==> src/rtl/viewport_fetch.sv <==
// Scrolling-background fetcher: scan pixel -> camera-relative ROM address -> colour.
// Fixed latency of ROM_LAT+3 cycles, one pixel per clock, no stalls.
module viewport_fetch #(
    parameter int IMG_W   = 640,
    parameter int IMG_H   = 480,
    parameter int SCR_W   = 640,
    parameter int SCR_H   = 480,
    parameter int X_W     = 10,
    parameter int Y_W     = 9,
    parameter int ADDR_W  = 19,
    parameter int COLOR_W = 16,
    parameter int ROM_LAT = 1,
    parameter logic [COLOR_W-1:0] BORDER = 16'hFFFF
) (
    input  logic               clk,
    input  logic               rst,
    input  logic               frame_start,
    input  logic               pix_valid,
    input  logic [X_W-1:0]     cx,
    input  logic [Y_W-1:0]     cy,
    input  logic [X_W-1:0]     posX,
    input  logic [Y_W-1:0]     posY,
    input  logic               wrap,
    output logic [ADDR_W-1:0]  rom_addr,
    input  logic [COLOR_W-1:0] rom_data,
    output logic [COLOR_W-1:0] ocolor,
    output logic               ocolor_valid
);

    localparam int SXW = X_W + 2;
    localparam int SYW = Y_W + 2;
    localparam logic signed [SXW-1:0] HALF_W = SXW'(SCR_W / 2);
    localparam logic signed [SYW-1:0] HALF_H = SYW'(SCR_H / 2);
    localparam logic signed [SXW-1:0] IMG_WS = SXW'(IMG_W);
    localparam logic signed [SYW-1:0] IMG_HS = SYW'(IMG_H);

    logic [X_W-1:0]     cam_x_q, cam_x_d;
    logic [Y_W-1:0]     cam_y_q, cam_y_d;
    logic               wrap_q, wrap_d;
    logic [SXW-1:0]     sx_q, sx_d;
    logic [SYW-1:0]     sy_q, sy_d;
    logic               v0_q, in0_q, inside_d;
    logic               v1_q, in1_q;
    logic [ROM_LAT-1:0] vpipe_q, ipipe_q;
    logic [ADDR_W-1:0]  rom_addr_q, addr_d;
    logic [COLOR_W-1:0] ocolor_q;
    logic               ocolor_valid_q;

    logic signed [SXW-1:0] sx_raw, sx_wrap;
    logic signed [SYW-1:0] sy_raw, sy_wrap;
    logic                  sx_lo, sx_hi, sy_lo, sy_hi;

    // A frame_start pixel already sees the new camera, so bypass the latch.
    always_comb begin
        cam_x_d  = frame_start ? posX : cam_x_q;
        cam_y_d  = frame_start ? posY : cam_y_q;
        wrap_d   = frame_start ? wrap : wrap_q;
        sx_raw   = $signed({2'b00, cam_x_d}) + $signed({2'b00, cx}) - HALF_W;
        sy_raw   = $signed({2'b00, cam_y_d}) + $signed({2'b00, cy}) - HALF_H;
        sx_lo    = sx_raw < 0;
        sx_hi    = sx_raw >= IMG_WS;
        sy_lo    = sy_raw < 0;
        sy_hi    = sy_raw >= IMG_HS;
        sx_wrap  = sx_lo ? sx_raw + IMG_WS : (sx_hi ? sx_raw - IMG_WS : sx_raw);
        sy_wrap  = sy_lo ? sy_raw + IMG_HS : (sy_hi ? sy_raw - IMG_HS : sy_raw);
        sx_d     = wrap_d ? sx_wrap : sx_raw;
        sy_d     = wrap_d ? sy_wrap : sy_raw;
        inside_d = wrap_d | (~sx_lo & ~sx_hi & ~sy_lo & ~sy_hi);
        addr_d   = ADDR_W'(sy_q) * ADDR_W'(IMG_W) + ADDR_W'(sx_q);
    end

    always_ff @(posedge clk or posedge rst) begin
        if (rst) begin
            cam_x_q        <= '0;
            cam_y_q        <= '0;
            wrap_q         <= 1'b0;
            sx_q           <= '0;
            sy_q           <= '0;
            v0_q           <= 1'b0;
            in0_q          <= 1'b0;
            v1_q           <= 1'b0;
            in1_q          <= 1'b0;
            vpipe_q        <= '0;
            ipipe_q        <= '0;
            rom_addr_q     <= '0;
            ocolor_q       <= '0;
            ocolor_valid_q <= 1'b0;
        end else begin
            cam_x_q    <= cam_x_d;
            cam_y_q    <= cam_y_d;
            wrap_q     <= wrap_d;
            sx_q       <= sx_d;
            sy_q       <= sy_d;
            v0_q       <= pix_valid;
            in0_q      <= inside_d;
            v1_q       <= v0_q;
            in1_q      <= in0_q;
            rom_addr_q <= in0_q ? addr_d : '0;
            vpipe_q[0] <= v1_q;
            ipipe_q[0] <= in1_q;
            for (int i = 1; i < ROM_LAT; i++) begin
                vpipe_q[i] <= vpipe_q[i-1];
                ipipe_q[i] <= ipipe_q[i-1];
            end
            if (vpipe_q[ROM_LAT-1]) begin
                ocolor_q <= ipipe_q[ROM_LAT-1] ? rom_data : BORDER;
            end
            ocolor_valid_q <= vpipe_q[ROM_LAT-1];
        end
    end

    assign rom_addr     = rom_addr_q;
    assign ocolor       = ocolor_q;
    assign ocolor_valid = ocolor_valid_q;

endmodule

==> config.mk <==
export PLATFORM = ihp-sg13g2
export DESIGN_NAME = viewport_fetch
export DESIGN_NICKNAME = d
export VERILOG_FILES = /design/src/rtl/viewport_fetch.sv
export SDC_FILE = /design/constraint.sdc
export NUM_CORES = 1
export LEC_CHECK = 0
export ABC_AREA = 1
export BUFFER_PORTS_ARGS = -buffer_cell sg13g2_buf_4
export CORE_UTILIZATION = 45
export DETAILED_ROUTE_END_ITERATION = 8
export GPL_TIMING_DRIVEN = 0
export HOLD_SLACK_MARGIN = 0.15
export PLACE_DENSITY = 0.71
export SYNTH_ARGS = -nofsm -noshare
export SYNTH_HDL_FRONTEND = slang
export SYNTH_SLANG_ARGS = --single-unit
==> constraint.sdc <==
create_clock -name clk -period 2.36 [get_ports clk]
set_input_delay 0.354 -clock clk [delete_from_list [all_inputs] [get_ports clk]]
set_output_delay 0.354 -clock clk [all_outputs]
set_load 0.03 [all_outputs]
# Word level (Yosys, flattened, before mapping)
# Cells that the tools add are included.
# W data, S select, Z words.
[classes] n_addsub=9 n_bitwise=8 n_mux=11 order_cmp=4 mul=1
[op_table] cell="$mux W12" n=3
[op_table] cell="$mux W11" n=3
[op_table] cell="$add A19 B12 Y19" n=1
[op_table] cell="$mux W19" n=1
[op_table] cell="$mux W16" n=1
[op_table] cell="$add A12 B11 Y12 const B" n=1
[op_table] cell="$ge A12 B11 Y1 const B" n=1
[op_table] cell="$lt A12 B1 Y1 const B" n=1
[op_table] cell="$mul A11 B3 Y12 const B" n=1
[op_table] cell="$sub A11 B9 Y12 const B" n=1
[op_table] cell="$sub A12 B11 Y12 const B" n=1
[op_table] cell="$add A10 B10 Y11" n=1
[op_table] cell="$add A11 B10 Y11 const B" n=1
[op_table] cell="$ge A11 B10 Y1 const B" n=1
[op_table] cell="$lt A11 B1 Y1 const B" n=1
[op_table] cell="$sub A10 B8 Y11 const B" n=1
[op_table] cell="$sub A11 B10 Y11 const B" n=1
[op_table] cell="$add A9 B9 Y10" n=1
[op_table] cell="$mux W10" n=1
[op_table] cell="$mux W9" n=1
[op_table] cell="$not A1 Y1" n=4
[op_table] cell="$and A1 B1 Y1" n=3
[op_table] cell="$mux W1" n=1
[op_table] cell="$or A1 B1 Y1" n=1
[word_totals] wordCells=47 inputBits=59 output_inout_bits=36 reg_bits=85

# Longest topological paths before layout
# Gate-level depths: netlist (run 1).
[logic_depth] ltp_word=9 depth_mapped=31 ltp_nobuf=30

# Worst setup path after synthesis (run 1)
# OpenSTA, ideal clock, no wires.
[synth_path] path_type="input to register" startpoint="in frame_start" endpoint="reg sx_q[8]" setup_ns=0.126 required_time_ns=2.234 path_buffers=1 arrival_ns=1.921 slack_ns=0.313 path_stages=23 path_cell_list="buf_16 -> inv_4 -> nand2_1 -> a21oi_2 -> nand3_1 -> o21ai_1 -> nand2_1 -> nand2_2 -> nand2_2 -> nand2_2 -> nand2_2 -> nand2_2 -> nand2_2 -> nand2_2 -> nand2_1 -> nand2_2 -> xnor2_1 -> nand2_2 -> nor2b_2 -> nand2_2 -> nand2_2 -> o21ai_1 -> xor2_1"
[synth_via] elab_chain_len=7 elab_cells_between_ends=11 cone_classes="4 x add/sub; 2 x order compare; 5 x mux"
[synth_lines] element="from (decl)" line_no="17" source="input logic frame_start,"
[synth_lines] element="$mux W10" line_no="55" source="cam_x_d = frame_start ? posX : cam_x_q;"
[synth_lines] element="$add A10 B10 Y11" line_no="58" source="sx_raw = $signed({2'b00, cam_x_d}) + $signed({2'b00, cx}) - HALF_W;"
[synth_lines] element="$sub A11 B9 Y12" line_no="58"
[synth_lines] element="$sub A12 B11 Y12 or $ge A12 B11 Y1 (tied branches)" line_no="64, 61"
[synth_lines] element="$mux W12 (2 in a row)" line_no="64" source="sx_wrap = sx_lo ? sx_raw + IMG_WS : (sx_hi ? sx_raw - IMG_WS : sx_raw);"
[synth_lines] element="$mux W12 (*)" line_no="66" source="sx_d = wrap_d ? sx_wrap : sx_raw;"
[synth_lines] element="named net sx_d[8]" line_no="40" source="logic [SXW-1:0] sx_q, sx_d;"
[synth_lines] element="to (signal assigned)" line_no="77" source="sx_q <= '0;"
[synth_lines] element="to (signal assigned)" line_no="92" source="sx_q <= sx_d;"
[synth_lines] element="to (decl)" line_no="40"
# The timed path passes the listed nets; every way through them passes the cells marked *.
# A chain may end at the register's enable or synchronous reset.

# Worst setup path after layout (run 1)
[layout_path] startpoint="in frame_start" endpoint="reg sy_q[8]"
[layout_via] elab_chain_len=7 elab_cells_between_ends=11 cone_classes="4 x add/sub; 2 x order compare; 5 x mux"
[layout_lines] element="$mux W9 (*)" line_no="56" source="cam_y_d = frame_start ? posY : cam_y_q;"
[layout_lines] element="named net cam_y_d[1]" line_no="38" source="logic [Y_W-1:0] cam_y_q, cam_y_d;"
[layout_lines] element="$add A9 B9 Y10 (*)" line_no="59" source="sy_raw = $signed({2'b00, cam_y_d}) + $signed({2'b00, cy}) - HALF_H;"
[layout_lines] element="$sub A10 B8 Y11 (*)" line_no="59"
[layout_lines] element="$sub A11 B10 Y11 or $ge A11 B10 Y1 (tied branches)" line_no="65, 63"
[layout_lines] element="$mux W11 (2 in a row)" line_no="65" source="sy_wrap = sy_lo ? sy_raw + IMG_HS : (sy_hi ? sy_raw - IMG_HS : sy_raw);"
[layout_lines] element="$mux W11 (*)" line_no="67" source="sy_d = wrap_d ? sy_wrap : sy_raw;"
[layout_lines] element="named net sy_d[8]" line_no="41" source="logic [SYW-1:0] sy_q, sy_d;"
[layout_lines] element="to (signal assigned)" line_no="93" source="sy_q <= sy_d;"
[layout_lines] element="to (decl)" line_no="41"
# Marks and branches as above.

==> results.toml, run 1 <==
[routing]
vias = 3374
wl_per_cell_um = 21.1
ant_nets = 0
drc_errors = 0
wl_mm = 13.5
vias_per_cell = 5.31
first_iter_violations = 126
dr.pass1.iters = 4

[sta]
fmax_mhz = 469
rsz0062_at_grt = "no"
clock_skew_ns = 0.0110
timing.final.crit_share = 0.903
report.final.slew_viol_count = 0
hold_viol_final = 0
setup_viol = 0
drv_fanout = 1
period_needed_ns = 2.13
tightest_slew_ns = 0.256
fin_hold_ws_ns = 0.196
relSlewSlack = 0.898

[clocking]
cts_hold_buf = 1
cts_buffers = 17
root_buffer = "buf_4"
cts_tree = "done"
clock_path_buffers = 2
post-cts-setup-buffers = 0
h-tree-depth = 4
clock_sinks = 85
clkTransAtPathRegs_ns = 0.03
ctsResizeCount = 0
insertion_delay_ns = 0.34

[yosys]
netlist_top_cells_area = "dfrbpq_1, xnor2_1, xor2_1"
syn_avg_cell_area_um2 = 16.7
synth_top_area_share = 0.510
synthCells = 490
synth_area_leader_cell = "dfrbpq_1"
synth.distinct_cells = 28
ys_warn_count = 1
ys_seq_area_frac = 0.510
synthesis.nets = 549
syn-cell-area_um2 = 8170
yosys_register_bits = 85

[setup_path]
cp.required_ns = 2.57
cp.depth = 23
cp-start-kind = "primary input"
path_buf_inv = 3
crit_type = "primary input to register"
end_kind = "register"
cpPeakStageDelay_ns = 0.20
cp-startpoint = "frame_start"
path_max_fanout = 8
cp_cell_sequence = "buf_16, buf_16, buf_1, o21ai_1, xnor2_1, nor2_2, a21o_1, nand2_2, nand2b_2, nand2_2, nand2_2, nand2_2, nand2_2, nand2_2, nand2_2, nand2_2, nand2_2, nand2b_2, nand3_1, and2_1, nand2_2, nand3_1, xnor2_1"
rr_worst_depth = 19
reg2reg_from = "sy_q[3]"
cp_common_cell = "nand2_2"
cp.arrival_ns = 2.34
slowest_stage = "o21ai_1"
reg2reg_slack_ns = 0.33
cpLargestDelayFamily = "simple AND/OR/NAND/NOR gates"

[outcome]
status = "complete, but fails checks"
violations = "fanout limit"

[final_layout]
mostFrequentLayoutCells = "buf_4, dfrbpq_1, inv_1, nand2_1, o21ai_1"
mostFrequentLayoutCell = "buf_4"
regArea_um2 = 4160
synthToLayoutAreaGrowth_pct = 24.5
num_antenna_cells = 0
final_core_util = 0.572
nets = 686
fill_cells = 942
multiInputGateArea_um2 = 3490
drive_gt1_frac = 0.247

[grt]
antenna_found_initial = 0
grt_overflow = 0
grt_pass1_wl_mm = 21.5
grt_max_degree = 17
grt_pass1_vias = 3501
track_usage = 0.0653

[die]
die_h_um = 170
n_tap_cell = 0
fp.dieArea_um2 = 28800
design.core.area_um2 = 17800
fp.dieW_um = 170
initial_core_util = 0.459
io_pins = 95
fp-row-count = 35

[placed_design]
gp_congestion = 0.489
dpl.hpwl_mm = 10.9
port_buffers = 93

[min_path]
min_path_cells = 0
worstHoldStart = "v1_q"
hold_class = "register to register"

[pwr]
vdd_drop_max_mv = 17.0
cellPowerDensity_nw_per_um2 = 496
total_power_uw = 5040
leakagePower_uw = 0.552

[job]
drv_cap = 0
-- power breakdown --
| group | switching [uW] | total [uW] | internal [uW] |
|---|---|---|---|
| logic | 897 | 1650 | 748 |
| clock network | 370 | 895 | 525 |
| registers | 103 | 2500 | 2400 |
| total | 1370 | 5040 | 3670 |
-- cells in the mapped netlist --
cell      number
xnor2_1       42
or2_1          4
nor2b_1       10
nor2_2         4
inv_2          2
nand2_1       66
a22oi_1        1
buf_2          1
buf_16         2
inv_4          1
buf_4          1
nor2b_2        1
a21oi_1        8
nand3_1        8
a21oi_2        3
a21o_1         3
and2_1         5
o21ai_1       51
nor3_1         7
nand2b_1      17
inv_1         60
xor2_1        35
mux2_1        13
dfrbpq_1      85
nand2b_2       2
nand2_2       30
nor2_1        21
buf_1          7
-- path summary, 6_finish.rpt --
path / to
worst max-delay path: sy_q[8]
worst min-delay path: vpipe_q
worst max register to register: rom_addr[18]
worst min register to register: vpipe_q
max in group asynchronous: sx_q[2]
min in group asynchronous: in1_q
-- layout make-up --
type                            count  share of cell area
Sequential cell                    85               0.409
Clock buffer                       17              0.0385
Inverter                           63              0.0346
Buffer                             11              0.0162
Clock inverter                     11             0.00589
Timing Repair Buffer              118               0.152
Multi-Input combinational cell    331               0.343
-- routing by layer --
| layer | wire (um) | track usage |
|---|---|---|
| Metal2 | 7530 | 0.170 |
| Metal3 | 5700 | 0.0973 |
| Metal4 | 210 | 0.00190 |
| Metal5 | 7 | 0 |
-- sequential cells by signal, summed over array words and instances, names as in the netlist --
name,flops
cam_y_q,9
vpipe_q,1
in0_q,1
ocolor_valid,1
v1_q,1
cam_x_q,10
sx_q,12
ipipe_q,1
v0_q,1
in1_q,1
ocolor,16
rom_addr,19
sy_q,11
wrap_q,1
-- logic make-up (layout without fill, tap and decap cells) --
logic type / Yosys count / after routing / synth area share
AOI/OAI and AO/OA: 66 / 66 / 0.0769
and+or+nand+nor: 175 / 175 / 0.184
DFF: 85 / 85 / 0.510
muxes: 13 / 13 / 0.0289
buffers and inverters: 74 / 220 / 0.0633
xor gates and xnor gates: 77 / 77 / 0.137
-- metrics by stage --
step	setup TNS, ns	worst slack, ns	instances	instance area [um^2]
5_1_grt	0	0.0192	636	10200
3_3_place_gp	-16.91	-0.215	583	9520
3_5_place_dp	-0.603	-0.114	606	9690
2_1_floorplan	0	0.313	490	8170
4_1_cts	0	0.233	635	10200
6_report	0	0.228	636	10200
No activity file was read; power rests on OpenSTA's default activity.
==> run 2, diff against run 1 <==
--- a/config.mk
+++ b/config.mk
@@ -5,13 +5,14 @@
 export SDC_FILE = /design/constraint.sdc
 export NUM_CORES = 1
 export LEC_CHECK = 0
-export ABC_AREA = 1
 export BUFFER_PORTS_ARGS = -buffer_cell sg13g2_buf_4
 export CORE_UTILIZATION = 45
 export DETAILED_ROUTE_END_ITERATION = 8
 export GPL_TIMING_DRIVEN = 0
 export HOLD_SLACK_MARGIN = 0.15
-export PLACE_DENSITY = 0.71
+export MAX_ROUTING_LAYER = Metal4
+export PLACE_DENSITY = 0.7
+export RECOVER_POWER = 50
 export SYNTH_ARGS = -nofsm -noshare
 export SYNTH_HDL_FRONTEND = slang
 export SYNTH_SLANG_ARGS = --single-unit
==> results.toml, run 2 <==
[setup_path]
cpPeakStageDelay_ns = 0.22
cp.required_ns = 2.51
path_max_fanout = 8
cp.arrival_ns = 2.40
end_kind = "register"
cpLargestDelayFamily = "compound AO/OA/AOI/OAI gates"
crit_type = "primary input to register"
cp_cell_sequence = "buf_16, buf_16, buf_16, buf_8, buf_4, mux2_2, a221oi_1, o21ai_1, a22oi_1, buf_2, nor2_2, or4_1, and4_2, a221oi_1, nand2_2, a221oi_1, xnor2_1"
cp-start-kind = "primary input"
slowest_stage = "a221oi_1"
path_buf_inv = 6

[yosys]
yosys.area_share.simple = 0.222
yosys_register_bits = 85
synth_top_area_share = 0.444
synth_comb_area_leader = "simple AND/OR/NAND/NOR gates"
ys_seq_area_frac = 0.444
yosysMostFrequentCell = "dfrbpq_1"
synth.distinct_cells = 37
synthMuxAreaShare = 0.0412
synthCells = 597
netlist_top_cells_area = "dfrbpq_1, xnor2_1, nor2_1"
ys_warn_count = 1
syn_avg_cell_area_um2 = 15.7
synth_flop_cell = "dfrbpq_1"
synth-xor-area-share = 0.102
syn-cell-area_um2 = 9390
synth_compound_area_frac = 0.140
synth_common_cells = "dfrbpq_1, nor2_1, xnor2_1"
synth_area_leader_cell = "dfrbpq_1"
synthesis.nets = 656

[clocking]
cts_buffers = 17
clkTransAtPathRegs_ns = 0.03
root_buffer = "buf_8"
clock_path_buffers = 2
cts_tree = "done"
insertion_delay_ns = 0.29
h-tree-depth = 4
clock_sinks = 85

[routing]
first_iter_violations = 195
ant_nets = 0
dr_wl_metal4_um = 548
wl_metal3_mm = 7.65
wl_mm = 18.1
wl_per_cell_um = 23.2
dr.pass1.iters = 4
vias = 4579
metal2_length_mm = 9.85
vias_per_cell = 5.89
drc_errors = 0

[final_layout]
drive_gt1_frac = 0.195
synthToLayoutAreaGrowth_pct = 29.6
fill_cells = 1070
mostFrequentLayoutCells = "buf_4, dfrbpq_1, buf_1, nor2_1, xnor2_1"
largest_reg_flops = 19
fin_cells = 778
mostFrequentLayoutCell = "buf_4"
nets = 828
num_antenna_cells = 0

[sta]
report.final.slew_viol_count = 0
clock_skew_ns = 0.0129
rsz0062_at_grt = "yes"
fmax_mhz = 444
setup_viol = 0
relSlewSlack = 0.891
timing.final.crit_share = 0.955
period_needed_ns = 2.25
tightest_slew_ns = 0.273
drv_fanout = 1
hold_viol_final = 0
fin_hold_ws_ns = 0.190

[die]
fp-row-count = 37
n_tap_cell = 0
fp.dieArea_um2 = 32200
initial_core_util = 0.466
fp.dieW_um = 179
io_pins = 95
design.core.area_um2 = 20100
die_h_um = 179

[grt]
grt_pass1_vias = 4583
grt_overflow = 0
grt_max_degree = 17
antenna_found_initial = 0
track_usage = 0.106
grt_pass1_wl_mm = 28.6

[pwr]
vdd_drop_max_mv = 15.4
total_power_uw = 5790
leakagePower_uw = 0.589
cellPowerDensity_nw_per_um2 = 476

[min_path]
hold_class = "register to register"

[outcome]
violations = "fanout limit"
status = "complete, but fails checks"

[placed_design]
placed_cells = 722
dpl.hpwl_mm = 14.1
port_buffers = 93
gp_congestion = 0.639

[job]
drv_cap = 0
==> run 2: changes by cell type in the layout (fill, tap and decap cells not counted), moves of 11 or more <==
cell      change
nor2b_1      +11
and2_1       +19
a22oi_1      +13
nand2_2      -28
nor2_1       +42
buf_1        +45
buf_8        -11
xor2_1       -18
a221oi_1     +16
buf_16       +17
o21ai_1      -11
inv_1        -34
nand2_1      -19
a21oi_1      +32
==> run 2: kinds of logic (layout without fill, tap and decap cells) <==
group                  Yosys count  count (layout)
multiplexers                    21              21
flip-flops                      85              85
AND/OR/NAND/NOR                239             239
AO/OA/AOI/OAI                  126             126
buffers and inverters           60             241
XOR/XNOR                        66              66
==> run 2: timing repair <==
action | CTS | global route
hold buffers | 1 | 0
pin swaps | 6 | 20
endpoints found under the setup margin | 11 | 8
resized for setup | 12 | 15
setup buffers | 4 | 24
hold endpoints to repair | 1 | 0
==> run 2: area by class of cell <==
class | count | area [um^2] | area share
Buffer | 33 | 308 | 0.0254
Inverter | 26 | 142 | 0.0116
Timing Repair Buffer | 154 | 1940 | 0.160
Clock buffer | 17 | 749 | 0.0616
Sequential cell | 85 | 4160 | 0.342
Clock inverter | 11 | 59.9 | 0.00492
Multi-Input combinational cell | 452 | 4790 | 0.394
==> run 2: per-stage QoR <==
step           worst slack, ns  cell area [um^2]  utilization  TNS (ns)
2_1_floorplan            0.184              9390            -         0
3_3_place_gp            -0.217             10700        0.533    -17.50
3_5_place_dp            -0.841             11000        0.545     -7.37
4_1_cts                0.00426             11900        0.590         0
5_1_grt                -0.0516             12200        0.604    -0.179
6_report                 0.106             12200        0.604         0
==> run 2: worst reg2reg max path, stage delays in order, from the launching register on <==
cell	delay [ns]
dfrbpq_1	0.18
mux2_2	0.15
a21o_1	0.13
a21o_2	0.16
a221oi_1	0.17
buf_2	0.13
buf_8	0.08
nor4_2	0.03
or3_1	0.15
a221oi_1	0.15
buf_2	0.12
buf_8	0.08
o21ai_1	0.10
a21o_1	0.16
a221oi_1	0.14
nand3b_1	0.10
==> run 2: metal layers <==
layer | global-route usage | part of all wire | vias to the layer above
Metal1 | - | - | 2450
Metal2 | 0.199 | 0.55 | 2035
Metal3 | 0.116 | 0.42 | 94
Metal4 | 0 | 0.030 | 0
Metal5 | - | 0 | -
==> run 2: power by group <==
group,total [uW],switching (uW),internal (uW)
Clock,1490,465,1030
Combinational,1850,984,862
Sequential,2450,84.0,2370
==> run 2: worst paths after layout <==
path,slack [ns],depth (start not counted),to,from
min,0.19,0,ipipe_q,in1_q
min in group asynchronous,0.64,3,rom_addr[8],rst
max in group asynchronous,1.18,5,v0_q,rst
max,0.11,17,sx_q[9],frame_start
max reg2reg,0.20,15,sy_q[6],cam_y_q[0]
min reg2reg,0.19,0,ipipe_q,in1_q
==> run 3, diff against run 2 <==
--- a/config.mk
+++ b/config.mk
@@ -6,12 +6,12 @@
 export NUM_CORES = 1
 export LEC_CHECK = 0
 export BUFFER_PORTS_ARGS = -buffer_cell sg13g2_buf_4
-export CORE_UTILIZATION = 45
+export CORE_UTILIZATION = 55
 export DETAILED_ROUTE_END_ITERATION = 8
 export GPL_TIMING_DRIVEN = 0
 export HOLD_SLACK_MARGIN = 0.15
 export MAX_ROUTING_LAYER = Metal4
-export PLACE_DENSITY = 0.7
+export PLACE_DENSITY = 0.82
 export RECOVER_POWER = 50
 export SYNTH_ARGS = -nofsm -noshare
 export SYNTH_HDL_FRONTEND = slang
==> results.toml, run 3 (synthesized netlist as in run 2, its figures left out) <==
[outcome]
status = "complete, but fails checks"
violations = "fanout limit"

[placed_design]
dpl.hpwl_mm = 14.1
placed_cells = 723
dp_slack_ns = -0.742
gp_congestion = 0.652
port_buffers = 93

[routing]
drc_errors = 0
ant_nets = 0
dr.pass1.iters = 4
vias = 4585
first_iter_violations = 268
wl_per_cell_um = 23.0
wl_mm = 17.6
vias_per_cell = 6.02

[die]
initial_core_util = 0.561
design.core.area_um2 = 16700
fp.dieArea_um2 = 27400
fp-row-count = 34
fp.dieW_um = 166
n_tap_cell = 0
die_h_um = 166
io_pins = 95

[clocking]
root_buffer = "buf_4"
clock_path_buffers = 2
clkTransAtPathRegs_ns = 0.03
cts_tree = "done"
cts_buffers = 17
clock_sinks = 85
insertion_delay_ns = 0.34
h-tree-depth = 4

[setup_path]
cp.arrival_ns = 2.45
cp.required_ns = 2.57
end_kind = "register"
cp-start-kind = "primary input"
cpPeakStageDelay_ns = 0.23
path_buf_inv = 8
cpLargestDelayFamily = "buffers and inverters"
reg2reg_from = "cam_y_q[0]"
path_max_fanout = 8
cp-startpoint = "frame_start"
crit_type = "primary input to register"
cp_common_cell = "a221oi_1"
slowest_stage = "a221oi_1"
cp_cell_sequence = "buf_4, buf_16, buf_16, mux2_2, a21o_1, a21o_2, a221oi_1, buf_2, or3_2, buf_8, buf_8, a221oi_1, a221oi_1, buf_2, buf_8, and2_2, a221oi_1, nand3b_1, xor2_1"

[grt]
grt_pass1_wl_mm = 28.1
grt_overflow = 0
grt_max_degree = 17
track_usage = 0.120
antenna_found_initial = 0
grt_pass1_vias = 4471

[pwr]
sw_frac_of_total = 0.278
pwr-share-clk = 0.175
power.switching_uw = 1440
cellPowerDensity_nw_per_um2 = 445
p_seq_frac = 0.474
vdd_drop_max_mv = 11.8
p_int_uw = 3730
leakagePower_uw = 0.413
p_comb_frac = 0.351

[sta]
relSlewSlack = 0.883
fmax_mhz = 446
timing.final.crit_share = 0.950
fin_hold_ws_ns = 0.195
tightest_slew_ns = 0.294
setup_viol = 0
period_needed_ns = 2.24
hold_viol_final = 0
rsz0062_at_grt = "no"
layout_setup_ws_ns = 0.118
setup_tns_ns = 0
clock_skew_ns = 0.00528
drv_fanout = 1
report.final.slew_viol_count = 0

[min_path]
hold_class = "register to register"
worstHoldStart = "v1_q"

[final_layout]
nets = 812
drive_gt1_frac = 0.182
largest_reg_flops = 19
synthToLayoutAreaGrowth_pct = 23.9
mostFrequentLayoutCell = "buf_4"
num_antenna_cells = 0
fin_cells = 762
final_core_util = 0.695
mostFrequentLayoutCells = "buf_4, dfrbpq_1, nor2_1, buf_1, xnor2_1"

[job]
drv_cap = 0
==> run 3: cell count changes in the layout (fill, tap and decap cells not counted), sizes merged <==
cell / previous run / this run
buf: 202 / 185
dlygate4sd2: 1 / 2
==> run 3: worst register-to-register path: cells and delay by family (launching register included) <==
| family | cells | stage delay [ns] |
|---|---|---|
| AO/OA/AOI/OAI | 6 | 0.74 |
| multiplexers | 1 | 0.13 |
| XOR/XNOR | 1 | 0.12 |
| buffers and inverters | 5 | 0.47 |
| flip-flops | 1 | 0.19 |
| AND/OR/NAND/NOR | 3 | 0.43 |
==> run 3: layout make-up <==
type	count	area (um^2)
buffer	34	332
fill	761	5090
multi-input combinational	452	4760
clock inverter	11	59.9
sequential	85	4160
inverter	26	142
clock buffer	17	392
timing repair buffer	137	1770
==> run 3: worst paths after layout <==
check,end,slack (ns),depth (start not counted)
worst min-delay path,vpipe_q,0.19,0
min in group asynchronous,sx_q[6],0.67,4
worst max register to register,sy_q[7],0.15,16
worst min register to register,vpipe_q,0.19,0
worst max-delay path,sy_q[7],0.12,19
max in group asynchronous,rom_addr[14],1.19,6
==> run 3: routing by layer <==
layer | part of all wire | global-route usage | vias to the layer above | wire (um)
Metal1 | - | - | 2412 | -
Metal2 | 0.56 | 0.236 | 2009 | 9850
Metal3 | 0.40 | 0.122 | 164 | 7030
Metal4 | 0.039 | 0.00231 | 0 | 690
Metal5 | 0 | - | - | 0
==> run 3: timing repair <==
action                     in CTS  in global routing
pin swaps                       2                  8
setup endpoints to repair       8                  7
hold endpoints to repair        1                  0
gates resized for setup         7                 12
setup buffers                   4                  6
hold buffers                    1                  0
==> run 3: power by group through the flow <==
| stage | combinational, uW | clock (uW) | sequential [uW] |
|---|---|---|---|
| 6_report | 1810 | 905 | 2450 |
| 5_1_grt | 1990 | 969 | 2470 |
| 4_1_cts | 1790 | 916 | 2450 |
| 3_5_place_dp | 1770 | 0 | 2470 |
| 3_3_place_gp | 1680 | 0 | 2470 |
| 2_1_floorplan | 1120 | 0 | 2610 |
==> run 3: through the flow <==
stage	cell area [um^2]	total power, uW
floorplan	9390	3730
global placement	10700	4160
detailed placement	11000	4240
CTS	11500	5160
global route	11600	5430
finish	11600	5170
